`src/rtl/half_adder_pkg.sv`:
```
// Shared constants for the half adder slice.
// Holds the default lane count and the reset value of the output registers.
package half_adder_pkg;

    localparam int   DEFAULT_WIDTH = 1;
    localparam logic RST_VAL       = 1'b0;

endpackage : half_adder_pkg

```
`src/rtl/half_adder_bit.sv`:
```
// Single-lane half adder cell: sum = a ^ b, carry = a & b.
module half_adder_bit (
    input  logic a,
    input  logic b,
    output logic sum,
    output logic carry
);

    assign sum   = a ^ b;
    assign carry = a & b;

endmodule : half_adder_bit

```
`src/rtl/half_adder.sv`:
```
// WIDTH-lane bitwise half adder with combinational taps and an optional
// one-cycle output register stage qualified by in_valid.
module half_adder
    import half_adder_pkg::*;
#(
    parameter int WIDTH      = DEFAULT_WIDTH,
    parameter bit REGISTERED = 1'b1
) (
    input  logic             clk,
    input  logic             rst,
    input  logic             in_valid,
    input  logic [WIDTH-1:0] a,
    input  logic [WIDTH-1:0] b,
    output logic [WIDTH-1:0] sum,
    output logic [WIDTH-1:0] carry,
    output logic             out_valid,
    output logic [WIDTH-1:0] sum_comb,
    output logic [WIDTH-1:0] carry_comb
);

    logic [WIDTH-1:0] sum_q;
    logic [WIDTH-1:0] carry_q;
    logic             valid_q;

    for (genvar i = 0; i < WIDTH; i++) begin : g_lane
        half_adder_bit u_bit (
            .a     (a[i]),
            .b     (b[i]),
            .sum   (sum_comb[i]),
            .carry (carry_comb[i])
        );
    end

    // Reset has priority over capture; without in_valid the result is held.
    always_ff @(posedge clk) begin
        if (rst) begin
            sum_q   <= {WIDTH{RST_VAL}};
            carry_q <= {WIDTH{RST_VAL}};
            valid_q <= RST_VAL;
        end else begin
            if (in_valid) begin
                sum_q   <= sum_comb;
                carry_q <= carry_comb;
            end
            valid_q <= in_valid;
        end
    end

    assign sum       = REGISTERED ? sum_q   : sum_comb;
    assign carry     = REGISTERED ? carry_q : carry_comb;
    assign out_valid = REGISTERED ? valid_q : in_valid;

endmodule : half_adder

```
`config.mk`:
```
export PLATFORM = ihp-sg13g2
export DESIGN_NAME = half_adder
export DESIGN_NICKNAME = d
export VERILOG_FILES = /design/src/rtl/half_adder_pkg.sv /design/src/rtl/half_adder_bit.sv /design/src/rtl/half_adder.sv
export SDC_FILE = /design/constraint.sdc
export NUM_CORES = 1
export LEC_CHECK = 0
export BUFFER_PORTS_ARGS = -buffer_cell sg13g2_buf_4
export CAP_MARGIN = 20
export CORE_AREA = 18 18 81 84
export CTS_BUF_LIST = sg13g2_buf_4
export DETAILED_ROUTE_END_ITERATION = 8
export DIE_AREA = 0 0 99 102
export SLEW_MARGIN = 10
export SYNTH_ARGS = -nofsm -noshare
export SYNTH_HDL_FRONTEND = slang
export SYNTH_SLANG_ARGS = --single-unit
```
`constraint.sdc`:
```
create_clock -name clk -period 1.2 [get_ports clk]
set_clock_uncertainty 0.2 [all_clocks]
set_input_delay 0.24 -clock clk [delete_from_list [all_inputs] [get_ports clk]]
set_output_delay 0.24 -clock clk [all_outputs]
set_load 0.005 [all_outputs]
```
==> results of run 1 <==
per-layer routing:
| metal | wire length (microns) | up-vias | GRT usage [%] |
|---|---|---|---|
| Metal5 | 0 | - | 0 |
| Metal4 | 0 | 0 | 0 |
| Metal3 | 229 | 0 | 1.30 |
| Metal2 | 440 | 38 | 3.48 |
| Metal1 | - | 70 | - |
layout by cell type, fill, tap and decap left out:
cell type	n
and2_1	1
nor2b_1	3
inv_1	1
dfrbpq_1	3
xor2_1	1
a21oi_1	2
tiehi	3
nor2_1	2
buf_4	12
worst register-to-register path: cells and delay by family (launching register included):
family | cells | stage delay (ns)
AOI/OAI and AO/OA | 1 | 0.04
DFF | 1 | 0.18
and+or+nand+nor | 2 | 0.15
stage by stage:
stage | setup WS, ns | total power, W
6_report | 0.207 | 0.000301
5_1_grt | 0.181 | 0.000315
4_1_cts | 0.208 | 0.000304
3_5_place_dp | 0.211 | 0.000175
3_3_place_gp | 0.223 | 0.000174
2_1_floorplan | 0.405 | 0.000152
worst max path at each step:
stage | cells after the start | startpoint | slack, ns | end
5_1_grt | 3 | a | 0.18 | sum_comb
2_1_floorplan | 3 | b | 0.41 | sum$_SDFFE_PP0P_
4_1_cts | 3 | a | 0.21 | sum_comb
3_5_place_dp | 3 | a | 0.21 | sum_comb
3_3_place_gp | 3 | b | 0.22 | sum_comb
6_report | 3 | a | 0.21 | sum_comb
area by class of cell:
class                   instances  area [sq um]
fillers                       311          3580
tie cells                       3          21.8
repair buffers                  9           131
clock buffers                   3          43.5
flip-flops and latches          3           147
multi-input cells               9          83.5
clock inverters                 1          5.44
state kept, by name, indices dropped and copies added (netlist names):
register / count
sum: 1
carry: 1
out_valid: 1
logic make-up (layout without fill, tap and decap cells):
family	count (synthesis)	in the layout	share of synthesized area [%]
DFF	3	3	61.8
other	1	3	3.05
xor gates and xnor gates	1	1	6.11
buffers and inverters	0	13	0
AOI/OAI and AO/OA	2	2	7.63
and+or+nand+nor	6	6	21.4
power by group:
group,internal [W],switching [W]
Combinational,0.0000199,0.0000110
Sequential,0.000141,0.00000136
Clock,0.0000931,0.0000343
==> metrics.md, run 1 <==
| Metric | Value |
|---|---|
| Post-Syn Area | `~240 sq um` |
| Die height | `102 microns` |
| Period utilisation layout | `a little over 80%` |
| Distinct cell type count after synthesis | `7` |
| DRC Markers | `0` |
| Crit path time final | `between 0.9 and 1 ns` |
| Antenna Nets Post-Route | `0` |
| N_taps | `0` |
| Max-cap violations | `0` |
| Vias | `108` |
| Top achievable clock speed | `1.01 GHz` |
| Outcome | `finished clean` |
| Clk sinks | `3` |
| WL/cell | `23.9 microns` |
| Detailed Route Iter0 Violations | `22` |
| Hold_sp | `rst` |
| Worst r2r src | `sum$_SDFFE_PP0P_` |
| Hold Crit Endpoint | `sum$_SDFFE_PP0P_` |
| Critical-path cell list | `buf_4, xor2_1, buf_4` |
| CTS buffer count | `3` |
| Max-fanout violation count | `0` |
| GRT overflow | `0` |
| CTS Buffer Depth | `2` |
| Clock Latency Late Sink | `approximately 0.15 ns` |
| Setup crit start kind | `primary input` |
| Total GRT Usage | `1.14%` |
| I/O Buffers | `9` |
| PwrDens | `697 mW/mm^2` |
| Share of cells above drive strength 1 | `42.9%` |
| Hold_buf cts | `0` |
| Predominant post-synthesis flop cell | `dfrbpq_1` |
| Post-synth top area cell | `dfrbpq_1` |
| Final std cells w/o fill | `28` |
| Unrepaired setup endpoints after global routing | `no` |
| Static Leakage | `224 nW` |
| Hold Vio Cnt, Final | `0` |
| IO Count | `10` |
| Core area | `0.00401 sq mm` |
| Seq cells post-synth | `3` |
| Post CTS Setup Buffer Count | `0` |
| Die Wd | `about 99 microns` |
| Nets@finish | `34` |
| Setup Total Neg Slack | `0 ns` |
| WP data arrival | `0.55 ns` |
| Antenna violations before repair | `0` |
| CP dominant cell by count | `buf_4` |
| Post-Place Cell Area | `383 sq um` |
| Dpl cells | `24` |
| Class of the tightest hold or removal check | `primary input to flop` |
| WHS Path Cells | `2` |
| Finish-stage setup viols | `0` |
| First-pass GRT wire length | `957 microns` |
| Worst path slowest cell | `xor2_1` |
| Syn avg cell area | `18.3 sq um` |
| Ant. Diodes | `0` |
| Pin count of the biggest net entering global routing | `6` |
| Wirelength, routed | `669 microns` |
| Reg-to-reg slack, setup | `approximately 0.5 ns` |
| Top-area cell type share of the netlist area | `between 60% and 70%` |
| Starting utilization of the core area | `5.93%` |
| DP Wirelength | `596 microns` |
| Worst-margin pin slew | `0.0981 ns` |
| Die ar. | `0.0101 sq mm` |
| H-Tree Depth | `1` |
| Crit end category | `output port` |
| Slew HR | `a little over nine tenths` |
| Drt pass-1 iters | `2` |
| Vias in the first global route | `130` |
| Slew Viols, Final | `0` |
| Sequential area share after synthesis | `between 60 and 70%` |
| RD Place Congestion | `0.458` |
| Largest fanout on the critical path | `2` |
| Row count | `17` |
| Top Family by Delay on Critical Path | `buffers and inverters` |
| Fin Hold WS | `0.0211 ns` |
| Vias/cell | `3.86` |
| Clock Tree Root | `buf_4` |
| Post-synth top cells | `dfrbpq_1 (3), nor2b_1 (3), a21oi_1 (2), nor2_1 (2)` |
| Worst EP required | `0.76 ns` |
| Yosys Warn Count | `1` |
| Peak VDD IR | `4.89 mV` |
| R2r endpoint | `sum$_SDFFE_PP0P_` |
| Final instance area | `432 sq um` |
| Critical path type | `primary input to output port` |
| Critical Path Max Stage Delay | `0.12 ns` |
| CTS tree | `done` |
| Cells after synthesis | `13` |
| Clock slew at reported path FFs | `0.03 ns` |
| Area growth syn-to-layout | `81.7%` |
| Final core utilization | `10.8%` |
| Bufs and invs on worst path | `2` |
| R2r worst-path depth | `3` |
| Top cells by area, synth | `dfrbpq_1 (62%), nor2b_1 (11%), a21oi_1 (7.6%)` |
| Post-CTS Resized | `0` |
Note: power is estimated with default switching activity, not from simulation.
==> inputs of run 2 (changes only) <==
- clock period: 1.2 -> 1 ns (I/O delays scaled with it)
==> run 2 against run 1 <==
- worst hold slack lost 0.0016 ns
- sequential power increased by 20%
- via count increased by 5.6%
==> metrics.md, run 2 (synthesized netlist as in run 1, its figures left out) <==
| Metric | Value |
|---|---|
| Critical path type | `primary input to output port` |
| R2r endpoint | `sum$_SDFFE_PP0P_` |
| N_taps | `0 (unchanged)` |
| Static Leakage | `223 nW (-0.53%)` |
| Finish-stage setup viols | `0 (unchanged)` |
| H-Tree Depth | `1 (unchanged)` |
| Share of cells above drive strength 1 | `41.4% (-1.5 points)` |
| Crit path time final | `0.913 ns` |
| Critical-path cell list | `buf_4, xor2_1, buf_4` |
| Period utilisation layout | `between 90% and 100%` |
| First-pass GRT wire length | `950 microns (-0.73%)` |
| Clock slew at reported path FFs | `0.03 ns (about the same)` |
| Pin count of the biggest net entering global routing | `6 (unchanged)` |
| Area growth syn-to-layout | `88.6%` |
| Hold Vio Cnt, Final | `0 (unchanged)` |
| IO Count | `10 (unchanged)` |
| Die height | `102 microns (unchanged)` |
| Ant. Diodes | `0 (unchanged)` |
| Starting utilization of the core area | `5.93% (unchanged)` |
| Drt pass-1 iters | `2 (unchanged)` |
| I/O Buffers | `9 (unchanged)` |
| Fillers | `312 (+0.32%)` |
| Class of the tightest hold or removal check | `primary input to flop` |
| Top Family by Delay on Critical Path | `buffers and inverters` |
| R2r worst-path depth | `3 (unchanged)` |
| Largest fanout on the critical path | `2 (unchanged)` |
| Post-CTS Resized | `0 (unchanged)` |
| PwrDens | `812 mW/mm^2 (+16%)` |
| Tot Pwr | `0.000364 W (+21%)` |
| Die Wd | `99 microns (unchanged)` |
| Bufs and invs on worst path | `2 (unchanged)` |
| Setup crit start kind | `primary input` |
| Worst path slowest cell | `xor2_1` |
| Antenna violations before repair | `0 (unchanged)` |
| Final instance area | `448 sq um (+3.8%)` |
| CTS Buffer Depth | `2 (unchanged)` |
| Worst-margin pin slew | `0.0981 ns (unchanged)` |
| Routed Metal2 length | `440 microns (unchanged)` |
| Wirelength, routed | `668 microns (-0.15%)` |
| Vias | `114 (+5.6%)` |
| Reg-to-reg slack, setup | `0.30 ns (-0.20 ns)` |
| Critical Path Max Stage Delay | `0.12 ns (about the same)` |
| Clock Tree Root | `buf_4` |
| Nets@finish | `35 (+2.9%)` |
| WP data arrival | `0.51 ns (-0.04 ns)` |
| CTS buffer count | `3 (unchanged)` |
| Antenna Nets Post-Route | `0 (unchanged)` |
| Top achievable clock speed | `1.10 GHz` |
| Worst EP required | `0.60 ns (-0.16 ns)` |
| Crit path to | `sum_comb` |
| CP Depth | `3 (unchanged)` |
| Vias in the first global route | `136 (+4.6%)` |
| WL Metal4 | `0 microns (unchanged)` |
| Core area | `0.00401 sq mm (unchanged)` |
| DRC Markers | `0 (unchanged)` |
| Post-Place Cell Area | `383 sq um (unchanged)` |
| Total GRT Usage | `1.13% (-0.010 points)` |
| Crit end category | `output port` |
| Setup Total Neg Slack | `0 ns (unchanged)` |
| WL/cell | `23.0 microns (-3.6%)` |
| Unrepaired setup endpoints after global routing | `no` |
| CTS tree | `done` |
| Outcome | `finished clean` |
| PnR worst setup slack | `0.0869 ns (-0.120 ns)` |
| Clock Latency Late Sink | `0.15 ns (about the same)` |
| Slew Viols, Final | `0 (unchanged)` |
| Peak VDD IR | `5.86 mV (+20%)` |
| DP Wirelength | `596 microns (unchanged)` |
| Fin Hold WS | `0.0195 ns (-0.00156 ns)` |
| Row count | `17 (unchanged)` |
| Vias/cell | `3.93 (+1.9%)` |
| Max-fanout violation count | `0 (unchanged)` |
| Max-cap violations | `0 (unchanged)` |
| Commonest non-fill, non-tap cell in the layout | `buf_4` |
| CP dominant cell by count | `buf_4` |
| Slew HR | `96.1% (unchanged)` |
| Detailed Route Iter0 Violations | `15 (-32%)` |
| Pre-CTS setup slack | `0.0907 ns (-0.120 ns)` |
| Die ar. | `0.0101 sq mm (unchanged)` |
| Worst r2r src | `sum$_SDFFE_PP0P_` |
| GRT overflow | `0 (unchanged)` |
| Clk sinks | `3 (unchanged)` |
| WL Metal3 | `228 microns (-0.44%)` |
| RD Place Congestion | `0.458 (unchanged)` |
| Most frequent cells in the layout | `buf_4 (12), nor2b_1 (3), dfrbpq_1 (3), tiehi (3)` |
| CP startpoint | `a` |
## run 2: cell types whose count changed in the layout (fill, tap and decap cells not counted)
| cell | before | now |
|---|---|---|
| dlygate4sd3_1 | 0 | 1 |
## run 2: final cells by class
cell class | count | area (sq um) | area share [%]
Sequential cell | 3 | 147 | 32.8
Timing Repair Buffer | 10 | 147 | 32.8
Clock inverter | 1 | 5.44 | 1.21
Multi-Input combinational cell | 9 | 83.5 | 18.6
Clock buffer | 3 | 43.5 | 9.72
Tie cell | 3 | 21.8 | 4.86
## run 2: power by group
part / internal [W] / switching, W
Combinational: 0.0000259 / 0.0000137
Clock: 0.000112 / 0.0000412
Sequential: 0.000169 / 0.00000164
## run 2: metal layers
layer   global-route usage (%)  vias up  share of wire, %
Metal1                       -       72                 -
Metal2                    3.48       42                66
Metal3                    1.26        0                34
Metal4                       0        0                 0
Metal5                       0        -                 0
## run 2: worst min-delay path by stage
stage / start / endpoint / slack [ns] / depth (start not counted)
2_1_floorplan: rst / out_valid$_SDFF_PP0_ / 0.05 / 1
3_3_place_gp: rst / out_valid$_SDFF_PP0_ / 0.14 / 2
3_5_place_dp: rst / sum$_SDFFE_PP0P_ / 0.14 / 2
4_1_cts: in_valid / out_valid$_SDFF_PP0_ / 0.02 / 2
5_1_grt: in_valid / out_valid$_SDFF_PP0_ / 0.02 / 2
6_report: in_valid / out_valid$_SDFF_PP0_ / 0.02 / 2
## run 2: through the flow
stage	util (%)	instances
after floorplan	-	15
after global placement	9.55	24
after detailed placement	9.55	24
after CTS	11.2	29
after global routing	11.2	29
final	11.2	29
## run 2: timing repair
| action | in CTS | in global routing |
|---|---|---|
| setup endpoints to repair | 0 | 0 |
| hold buffers | 1 | 0 |
| endpoints found under the hold margin | 3 | 0 |
| setup buffers | 0 | 0 |
==> inputs of run 3 (changes only) <==
- GPL_TIMING_DRIVEN: unset -> 0
- SKIP_LAST_GASP: unset -> 1
==> run 3 against run 2 <==
- wire length rose by 0.45%
- clock power barely moved
- core utilization did not move
- clock-buffer cell count did not move
- global-route usage rose by 0.10 points
- flip-flop and latch count did not move
- maximum frequency fell by 1.7%
- sequential share of layout area did not move
- largest cell class unchanged
- largest power group unchanged
- worst hold slack got worse by 0.0047 ns
- via count rose by 1.8%
==> metrics.md, run 3 (synthesized netlist as in run 1, its figures left out) <==
| Metric | Value |
|---|---|
| DRC Markers | `0 (unchanged)` |
| Antenna Nets Post-Route | `0 (unchanged)` |
| Pre-CTS setup slack | `0.0738 ns (-0.0169 ns)` |
| Unrepaired setup endpoints after global routing | `no` |
| Final core utilization | `11.2% (unchanged)` |
| Net Sw Power | `0.0000565 W (about the same)` |
| Static Leakage | `223 nW (+0.18%)` |
| Setup crit start kind | `primary input` |
| Vias | `116 (+1.8%)` |
| Drt pass-1 iters | `2 (unchanged)` |
| Die ar. | `0.0101 sq mm (unchanged)` |
| Post-CTS Resized | `0 (unchanged)` |
| Area growth syn-to-layout | `88.6% (unchanged)` |
| CTS Buffer Depth | `2 (unchanged)` |
| Hold_sp | `in_valid` |
| Vias in the first global route | `148 (+8.8%)` |
| Outcome | `finished clean` |
| Class of the tightest hold or removal check | `primary input to flop` |
| CTS tree | `done` |
| Sw frac | `15.5% (about the same)` |
| Share of cells above drive strength 1 | `41.4% (unchanged)` |
| I/O Buffers | `9 (unchanged)` |
| Max-cap violations | `0 (unchanged)` |
| Period utilisation layout | `92.9% (+1.6 points)` |
| Setup Total Neg Slack | `0 ns (unchanged)` |
| Worst-margin pin slew | `0.115 ns (+0.0165 ns)` |
| Worst EP required | `0.60 ns (about the same)` |
| Hold Crit Endpoint | `out_valid$_SDFF_PP0_` |
| Antenna violations before repair | `0 (unchanged)` |
| N_taps | `0 (unchanged)` |
| Reg-to-reg slack, setup | `0.30 ns (about the same)` |
| Row count | `17 (unchanged)` |
| Finish-stage setup viols | `0 (unchanged)` |
| Clock network fraction of design power | `42.2% (about the same)` |
| Detailed Route Iter0 Violations | `32 (+17)` |
| Die Wd | `99 microns (unchanged)` |
| CTS buffer count | `3 (unchanged)` |
| Nets@finish | `35 (unchanged)` |
| Wirelength, routed | `671 microns (+0.45%)` |
| Most frequent cells in the layout | `buf_4 (12), nor2b_1 (3), dfrbpq_1 (3), tiehi (3)` |
| Commonest non-fill, non-tap cell in the layout | `buf_4` |
| Hold Vio Cnt, Final | `0 (unchanged)` |
| RD Place Congestion | `0.457 (-0.17%)` |
| Core area | `0.00401 sq mm (unchanged)` |
| Critical-path cell list | `buf_4, xor2_1, buf_4` |
| Slew HR | `95.4% (-0.66 points)` |
| Vias/cell | `4.00 (+1.8%)` |
| CP dominant cell by count | `buf_4` |
| WL/cell | `23.1 microns (+0.45%)` |
| R2r endpoint | `carry$_SDFFE_PP0P_` |
| Critical Path Max Stage Delay | `0.14 ns (+0.02 ns)` |
| IO Count | `10 (unchanged)` |
| Internal power | `0.000307 W (about the same)` |
| Fillers | `311 (-0.32%)` |
| Die height | `102 microns (unchanged)` |
| Top achievable clock speed | `1.08 GHz (-1.7%)` |
| Slew Viols, Final | `0 (unchanged)` |
| Worst path slowest cell | `xor2_1` |
| Critical path type | `primary input to output port` |
| PnR worst setup slack | `0.0710 ns (-0.0159 ns)` |
| WP data arrival | `0.53 ns (+0.02 ns)` |
| Crit end category | `output port` |
| Comb pwr share | `10.8% (about the same)` |
| Pin count of the biggest net entering global routing | `6 (unchanged)` |
| R2r worst-path depth | `3 (unchanged)` |
| Clock slew at reported path FFs | `0.03 ns (about the same)` |
| Max-fanout violation count | `0 (unchanged)` |
| H-Tree Depth | `1 (unchanged)` |
| PwrDens | `812 mW/mm^2 (about the same)` |
| Clock Latency Late Sink | `0.15 ns (about the same)` |
| Total GRT Usage | `1.23% (+0.10 points)` |
| Crit path time final | `0.929 ns (+0.0159 ns)` |
| First-pass GRT wire length | `1100 microns (+16%)` |
| Ant. Diodes | `0 (unchanged)` |
| Largest fanout on the critical path | `2 (unchanged)` |
| Peak VDD IR | `1.92 mV (-67%)` |
| Sequential share of power | `47.0% (about the same)` |
| Starting utilization of the core area | `5.93% (unchanged)` |
| WHS Path Cells | `2 (unchanged)` |
| GRT overflow | `0 (unchanged)` |
| Worst r2r src | `carry$_SDFFE_PP0P_` |
| Clk sinks | `3 (unchanged)` |
| Clock Tree Root | `buf_4` |
-- run 3: cell counts in the layout (fill, tap and decap cells not counted) --
No cell type changed its count.
-- run 3: worst max-delay path: cells and delay by family --
family                 cells  cell delay (ns)
XOR/XNOR                   1             0.14
buffers and inverters      2             0.20
-- run 3: cell type report --
cell class	count	area (sq um)	area share, %
multi-input cells	9	83.5	18.6
tie cells	3	21.8	4.86
clock inverters	1	5.44	1.21
repair buffers	10	147	32.8
clock buffers	3	43.5	9.72
flip-flops and latches	3	147	32.8
-- run 3: what timing repair did --
action / 4_1_cts / 5_1_grt
endpoints found under the hold margin: 3 / 0
setup buffers: 0 / 0
setup endpoints to repair: 0 / 0
hold buffers: 1 / 0
-- run 3: power groups by stage --
stage,combinational [W],clock [W],sequential [W]
global placement,0.0000372,0,0.000172
detailed placement,0.0000376,0,0.000172
floorplan,0.00000987,0,0.000172
CTS,0.0000403,0.000156,0.000171
finish,0.0000392,0.000153,0.000171
global route,0.0000442,0.000167,0.000172
-- run 3: worst max-delay path by stage --
stage	startpoint	end	slack, ns	cells past startpoint
after floorplan	b	sum$_SDFFE_PP0P_	0.25	3
after global placement	a	sum_comb	0.07	3
after detailed placement	a	sum_comb	0.07	3
after CTS	a	sum_comb	0.07	3
after global routing	a	sum_comb	0.04	3
final	a	sum_comb	0.07	3
-- run 3: per-layer routing --
layer	track usage (%)	wire length [microns]	share of wire, %
Metal2	3.71	435	65
Metal3	1.45	235	35
Metal4	0	0	0
Metal5	0	0	0
-- run 3: stage by stage --
step | hold WS (ns) | total power (W) | instances | instance area, sq um
final | 0.0148 | 0.000364 | 29 | 448
after floorplan | 0.0528 | 0.000182 | 15 | 252
after detailed placement | 0.138 | 0.000210 | 24 | 383
after CTS | 0.0131 | 0.000368 | 29 | 448
after global placement | 0.136 | 0.000209 | 24 | 383
after global routing | 0.0222 | 0.000383 | 29 | 448
